<file path="config.mk">
export PLATFORM = ihp-sg13g2
export DESIGN_NAME = magma_core
export DESIGN_NICKNAME = d
export VERILOG_FILES = /design/src/rtl/magma_core.sv
export SDC_FILE = /design/constraint.sdc
export NUM_CORES = 2
export LEC_CHECK = 0
export BUFFER_PORTS_ARGS = -buffer_cell sg13g2_buf_4
export CAP_MARGIN = 40
export CELL_PAD_IN_SITES_DETAIL_PLACEMENT = 1
export CELL_PAD_IN_SITES_GLOBAL_PLACEMENT = 1
export CORE_MARGIN = 18
export CORE_UTILIZATION = 29
export DETAILED_ROUTE_END_ITERATION = 16
export GPL_TIMING_DRIVEN = 0
export PLACE_DENSITY_LB_ADDON = 0.05
export SLEW_MARGIN = 0
export SYNTH_ARGS = -nofsm -noshare
export SYNTH_HDL_FRONTEND = slang
export SYNTH_SLANG_ARGS = --single-unit
</file>
<file path="constraint.sdc">
create_clock -name clk -period 9.8 [get_ports clk]
set_input_delay 1.47 -clock clk [delete_from_list [all_inputs] [get_ports clk]]
set_output_delay 1.47 -clock clk [all_outputs]
set_load 0.03 [all_outputs]
</file>
<file path="src/rtl/magma_core.sv">
// magma_core: iterative GOST R 34.12-2015 "Magma" ECB engine; a 128-bit word is two 64-bit blocks, H then L.
// Optional: define MAGMA_DECRYPT_EN to build the decrypt key order (otherwise the core always encrypts).

module magma_round (
   input  logic [31:0] rk,
   input  logic        last,
   input  logic [63:0] blk_i,
   output logic [63:0] blk_o
);
   // pi_n packed with the entry for input 0 in the low nibble
   localparam logic [7:0][63:0] PI = {
      64'h2BC96AF43850DE71, 64'h73AD0B4FC19652E8, 64'h0E34187BAC296FD5, 64'hC24BE390D618A5F7,
      64'hB9E35A076F4D128C, 64'h069C471EDAF2853B, 64'hF0DB74E1C5A93286, 64'h1F307D8E9B5A264C};

   logic [31:0] sum, sub, g;

   always_comb begin
      sum = blk_i[31:0] + rk;
      sub = '0;
      for (int n = 0; n < 8; n++)
         sub[4*n +: 4] = PI[n][{sum[4*n +: 4], 2'b00} +: 4];
      g = {sub[20:0], sub[31:21]} ^ blk_i[63:32];
      blk_o = last ? {g, blk_i[31:0]} : {blk_i[31:0], g};
   end
endmodule

module magma_core #(
   parameter int UNROLL = 1
) (
   input  logic         clk,
   input  logic         reset,
   input  logic         start,
   input  logic [127:0] data_in,
   input  logic [255:0] key,
   input  logic         encr_decr,
   output logic [127:0] data_out,
   output logic         done
);
   typedef enum logic [1:0] {IDLE, RUN_H, RUN_L, DONE} state_t;

   state_t               state, state_d;
   logic [63:0]          blk, blk_l, hold_h;
   logic [255:0]         key_q;
   logic [4:0]           rnd;
   logic                 cap, blk_end;
   logic [UNROLL:0][63:0] chain;
`ifdef MAGMA_DECRYPT_EN
   logic                 mode_q;
`else
   logic                 unused_mode;
   assign unused_mode = encr_decr;
`endif

   assign blk_end  = (rnd == 5'(32 - UNROLL));
   assign chain[0] = blk;

   for (genvar j = 0; j < UNROLL; j++) begin : g_rnd
      logic [4:0]  r;
      logic [2:0]  kidx;
      logic        rev;
      logic [31:0] rk;
      assign r = rnd + 5'(j);
`ifdef MAGMA_DECRYPT_EN
      // decrypt walks K1..K8 forward only in the first eight rounds
      assign rev = mode_q ? (r[4:3] == 2'b11) : (r[4:3] != 2'b00);
`else
      assign rev = (r[4:3] == 2'b11);
`endif
      assign kidx = rev ? ~r[2:0] : r[2:0];
      assign rk   = key_q[{~kidx, 5'd0} +: 32];
      magma_round u_round (
         .rk    (rk),
         .last  (r == 5'd31),
         .blk_i (chain[j]),
         .blk_o (chain[j+1])
      );
   end

   always_ff @(posedge clk) begin
      if (reset) state <= IDLE;
      else       state <= state_d;
   end

   always_comb begin
      state_d = state;
      cap     = 1'b0;
      case (state)
         IDLE, DONE: if (start) begin
            state_d = RUN_H;
            cap     = 1'b1;
         end
         RUN_H:   if (blk_end) state_d = RUN_L;
         RUN_L:   if (blk_end) state_d = DONE;
         default: state_d = IDLE;
      endcase
   end

   always_ff @(posedge clk) begin
      if (reset) begin
         blk      <= '0;
         blk_l    <= '0;
         hold_h   <= '0;
         key_q    <= '0;
         rnd      <= '0;
         data_out <= '0;
         done     <= 1'b0;
`ifdef MAGMA_DECRYPT_EN
         mode_q   <= 1'b0;
`endif
      end else if (cap) begin
         blk   <= data_in[127:64];
         blk_l <= data_in[63:0];
         key_q <= key;
         rnd   <= '0;
         done  <= 1'b0;
`ifdef MAGMA_DECRYPT_EN
         mode_q <= encr_decr;
`endif
      end else if (state == RUN_H || state == RUN_L) begin
         rnd <= rnd + 5'(UNROLL);
         blk <= chain[UNROLL];
         if (blk_end && state == RUN_H) begin
            hold_h <= chain[UNROLL];
            blk    <= blk_l;
         end
         if (blk_end && state == RUN_L) begin
            data_out <= {hold_h, chain[UNROLL]};
            done     <= 1'b1;
         end
      end
   end
endmodule

</file>
# Yosys cells after proc, flatten, opt, wreduce, memory -nomap -nowiden
# Cells that the tools add are included.
# totals
inputBits,388
output_inout_bits,129
wordCells,53
regBits,584
# op_classes
mux,11
add_sub_neg,2
bitwise,4
shifts,9
reduce_logical,11
eq_ne,8
# ops
operator,count
"64-bit by 7-bit indexed part select with 4-bit output, first input constant",8
64-bit 2-to-1 mux,4
256-bit by 9-bit indexed part select with 32-bit output,1
32-bit adder,1
32-bit XOR,1
3-bit AND reduction,3
"2-bit equality test, second input constant",3
2-bit 2-to-1 mux,3
3-bit NOT,2
2-bit one-hot mux with 3 select lines,1
"5-bit by 1-bit adder with 5-bit output, second input constant",1
"5-bit equality test, second input constant",1
"2-bit by 1-bit != test with 1-bit output, second input constant",2
2-bit OR reduction,2
3-bit 2-to-1 mux,1
"2-bit by 1-bit equality test with 1-bit output, second input constant",1
1-bit logical AND,2
2-bit zero test,1
1-bit 2-to-1 mux,2
"2-bit != test, second input constant",1
2-bit AND reduction,1
2-bit nonzero test,1
1-bit logical OR,1
1-bit NOT,1

# Depth between registers and ports, before layout
# logic_depth
depth_word,11
ltp_mapped,27
depth_no_buf,19

# Modules after synthesis
# A second synthesis with hierarchy kept.
# hier_totals
cells_unflattened,3905
hier_area_um2,64696.6
# modules_own_cells
module,area_each_um2,instances,cells_each,seq_area_each_um2
magma_core,55298.6,1,3001,28609.5
magma_round,9398.0,1,904,0.0

# Worst setup path after synthesis
# OpenSTA, ideal clock, no wires.
# synth_timing
path_kind,register -> register
start,reg rnd[3]
end,reg blk[8]
setup_time_ns,0.138
n_path_buf,7
arrival_time_ns,3.116
setup_slack_ns,6.546
period_less_slack_ns,3.254
required_time_ns,9.662
path_stages_with_launch,25
path_cell_list,dfrbpq_1 > buf_8 > and2_2 > buf_8 > xnor2_1 > buf_8 > buf_4 > mux4_1 > mux2_1 > nand2_1 > nor2b_1 > and2_1 > buf_1 > nand3b_1 > a221oi_1 > buf_4 > nor4_2 > nor4_2 > mux2_2 > buf_8 > and4_1 > nor4_2 > xnor2_1 > o21ai_1 > a221oi_1
# synth_between
elab_chain_len,11
word_cells_on_any_way,13
cone_classes,add/sub (1); eq/ne (2); shift (2); mux (5); bitwise (2); reduce/logical (1)
# synth_rtl
item,line_no,text
"start, declared",44,logic [4:0] rnd;
"start signal, assigned",120,rnd <= rnd + 5'(UNROLL);
2-bit equality test,67,assign rev = (r[4:3] == 2'b11);
3-bit 2-to-1 mux,69,assign kidx = rev ? ~r[2:0] : r[2:0];
3-bit NOT,70,"assign rk = key_q[{~kidx, 5'd0} +: 32];"
256-bit by 9-bit indexed part select with 32-bit output,70,
32-bit adder,18,sum = blk_i[31:0] + rk;
64-bit by 7-bit indexed part select with 4-bit output,21,"sub[4*n +: 4] = PI[n][{sum[4*n +: 4], 2'b00} +: 4];"
32-bit XOR,22,"g = {sub[20:0], sub[31:21]} ^ blk_i[63:32];"
64-bit 2-to-1 mux,23,"blk_o = last ? {g, blk_i[31:0]} : {blk_i[31:0], g};"
64-bit 2-to-1 mux (*),122,if (blk_end && state == RUN_H) begin
64-bit 2-to-1 mux (*),119,end else if (state == RUN_H || state == RUN_L) begin
64-bit 2-to-1 mux (*),110,end else if (cap) begin
"end signal, assigned",111,blk <= data_in[127:64];
"end signal, assigned",121,blk <= chain[UNROLL];
"end signal, assigned",124,blk <= blk_l;
"end, declared",42,"logic [63:0] blk, blk_l, hold_h;"
# Mark *: on every way between the ends. The rest lies on a longest branch, timed or not. The select of a mux whose other input is x is not followed.
# A chain may end at the register's enable or synchronous reset.

# Worst setup path in the final report
# layout_timing
start,reg rnd[2]
end,reg blk[40]
# layout_between
elab_chain_len,11
word_cells_on_any_way,13
cone_classes,add/sub (1); eq/ne (1); shift (2); mux (5); bitwise (3); reduce/logical (1)
# layout_rtl
item,line_no
3-bit NOT,69
3-bit 2-to-1 mux,69
3-bit NOT,70
256-bit by 9-bit indexed part select with 32-bit output,70
32-bit adder,18
64-bit by 7-bit indexed part select with 4-bit output,21
32-bit XOR,22
64-bit 2-to-1 mux,23
64-bit 2-to-1 mux (*),122
64-bit 2-to-1 mux (*),119
64-bit 2-to-1 mux (*),110
# Marked as above.

==> metrics.md <==
| Metric | Value |
|---|---|
| Status | `complete, but fails checks` |
| Failing checks | `fanout limit` |
| Critical Path RT | `10.03 ns` |
| TritonCTS clock tree | `done` |
| Fin. max-slew vios | `0` |
| GP Congestion | `0.538` |
| First-pass DRT Iterations | `5` |
| Register area | `28600 µm²` |
| R2R depth | `28` |
| Ports | `517` |
| Worst slew pin tran | `~0.77 ns` |
| Hold Path Sink | `data_out[92]` |
| Period utilization | `approximately 58%` |
| Final Cell Area | `76800 µm²` |
| Final wirelength | `237000 µm` |
| R2r endpoint | `blk[40]` |
| Switching power | `1.54 mW` |
| Crit path time final | `5.67 ns` |
| CP bufs+invs | `11` |
| Die H | `486 µm` |
| Placed cell area | `72400 µm²` |
| Synth Flop Type | `dfrbpq_1` |
| Nets | `5586` |
| Antenna Nets Post-Route | `0` |
| Hold buffers post-CTS | `0` |
| Total CTS buffers | `90` |
| Yosys reg bits | `584` |
| Area delta synth->final | `30.8%` |
| Synth top area cells | `dfrbpq_1 (49%), nand2_1 (13%), a21oi_1 (8.9%)` |
| Crit path DAT | `5.90 ns` |
| Starting density of the core | `29.3%` |
| Non-filler cells in the finished layout | `5204` |
| TAP cells | `0` |
| Worst setup margin | `between 4 and 5 ns` |
| Placed cell count | `5106` |
| Worst setup EP type | `flop` |
| Max-fanout violation count | `1` |
| CTS Sinks | `between 500 and 600` |
| Post_cts resized | `0` |
| Max incr delay on CP | `between 0.4 and 0.5 ns` |
| Clk Latency, worst-skew pair | `between 0.3 and 0.4 ns` |
| Design Power | `6.68 mW` |
| Global Route Usage Sum | `between 10% and 20%` |
| Max-cap violations | `0` |
| DRC violations left | `0` |
| Sequential cell area fraction in the yosys report | `48.8%` |
| Yosys top cell by area | `dfrbpq_1` |
| Port Buf Inserts | `513` |
| Share of cells above drive strength 1 | `13.3%` |
| RSZ-0062 raised after global routing | `no` |
| Largest net degree at the start of global routing | `17` |
| Number of antenna violations at the first check in global routing | `7` |
| Net Sw Frac | `23.0%` |
| Post-Route Utilization | `38.3%` |
| Clk slew on worst S/H paths | `roughly 0.03 ns` |
| Setup repair bufs after CTS | `0` |
| Row cnt | `~120` |
| Clock network power share | `between 30% and 40%` |
| Seq pwr share | `about half` |
| CP Launch Type | `flop` |
| CTS H-tree depth | `4` |
| Vias in the first global route | `32714` |
| Worst slack, placed | `4.15 ns` |
| Internal power | `5.14 mW` |
| Setup violators final | `0` |
| Core footprint | `200000 µm²` |
| DP HPWL | `200000 µm` |
| Drt via density | `5.96` |
| Crit path max fanout | `8` |
| Peak Freq | `176 MHz` |
| Worst Hold Class | `reg2reg` |
| Max stage delay cell, worst path | `xnor2_1` |
| Vias | `31036` |
| Clock skew | `roughly 0.014 ns` |
| Combinational power share | `15.4%` |
| Worst r2r src | `rnd[2]` |
| Post-Synthesis Cells | `3734` |
| Critical setup path kind | `reg2reg` |
| CP top delay family | `buffers and inverters` |
| Synth top area share | `about 49%` |
| Clock root buffer | `buf_16` |
| Hold slack | `0.288 ns` |
| Die width | `486 µm` |
| Die footprint | `236000 µm²` |
| WL per Instance | `45.5 µm` |
| Fillers | `14238` |
| Hold Startpoint | `hold_h[28]` |
| Overflow after GRT | `0` |
| Setup_tns | `0 ns` |
| Synthesized area | `58700 µm²` |
| Final Hold Fails | `0` |
| DRT iter0 DRCs | `between 1500 and 2000` |
| First-pass GRT wire length | `315000 µm` |
| Hold Crit Depth | `2` |
| Pwr dens | `just under 90 nW/µm²` |
| Avg Synthesized Cell Area | `15.7 µm²` |
| Synth warnings | `1` |
| Most frequent CP cell | `buf_1` |
| Footprint of the multi-input gates | `~26000 µm²` |
| VDD IR max | `14.7 mV` |
| Yosys cell types | `40` |
| CTS Buffer Depth | `3` |
| Relative slew margins | `69.4%` |
| Leakage | `a little under 8000 nW` |
| R2R setup slack | `4.13 ns` |
## state kept, by name (all words and copies together), names as in the netlist
signal / flops
key_q: 256
rnd: 5
done: 1
blk_l: 64
data_out: 128
state: 2
blk: 64
hold_h: 64
## cell type report
cell class	count	area share, %
Antenna cell	1	0.00709
Buffer	361	4.13
Clock buffer	97	5.73
Inverter	80	0.570
Multi-Input combinational cell	2708	34.5
Sequential cell	584	37.3
Tie cell	584	5.52
Timing Repair Buffer	789	12.3
## worst min-delay path: cells and delay by family (launching register included)
kind	cells	cell delay (ns)
compound gates	1	0.05
flops	1	0.17
simple gates	1	0.03
## cell families (layout without fill, tap and decap cells)
logic type      after synthesis  after routing  synth area share, %
flops                       584            584                 48.8
simple gates               1544           1544                 20.5
buf+inv                     441           1327                 6.15
compound gates              905            905                 15.2
other cells                   1            585               0.0124
mux                         156            156                 6.87
xor+xnor                    103            103                 2.55
## cells in the mapped netlist, types with 43 or more instances
cell,instances
a21oi_1,576
a221oi_1,93
a22oi_1,43
and2_1,57
buf_1,300
dfrbpq_1,584
inv_1,79
mux2_1,95
mux4_1,60
nand2_1,1081
nor2_1,182
nor3_1,45
o21ai_1,162
xnor2_1,67
## worst max path at each step
stage | cells past startpoint | from | to
after floorplan | 24 | rnd[3] | blk[8]
after global placement | 24 | rnd[0] | blk[40]
after detailed placement | 28 | rnd[2] | blk[40]
after CTS | 28 | rnd[2] | blk[40]
after global routing | 28 | rnd[2] | blk[40]
final | 28 | rnd[2] | blk[40]
## placed cells by master (no fill, tap or decap), types with 26 or more instances in the layout
cell / n
nand2b_1: 31
buf_8: 26
a221oi_1: 93
o21ai_1: 162
a21o_1: 28
buf_4: 525
a21oi_1: 576
xnor2_1: 67
nor2_1: 182
nor3_1: 45
and2_1: 57
dfrbpq_1: 584
mux2_1: 95
inv_1: 79
buf_16: 97
tiehi: 584
a22oi_1: 43
nand2_1: 1081
buf_1: 576
xor2_1: 36
mux4_1: 60
## layer usage
metal | GRT usage (%) | vias to the layer above | routed length [µm]
Metal1 | - | 15559 | -
Metal2 | 29.9 | 14816 | 120000
Metal3 | 21.5 | 648 | 110000
Metal4 | 0.188 | 13 | 6540
Metal5 | 0.0229 | - | 191
## power groups by stage
stage | Sequential, mW | Combinational (mW) | Clock, mW
global placement | 3.42 | 0.986 | 0
global route | 3.40 | 1.12 | 2.35
CTS | 3.40 | 1.03 | 2.26
finish | 3.40 | 1.03 | 2.26
detailed placement | 3.42 | 1.03 | 0
floorplan | 3.40 | 0.523 | 0
No activity file was read; power rests on OpenSTA's default activity.
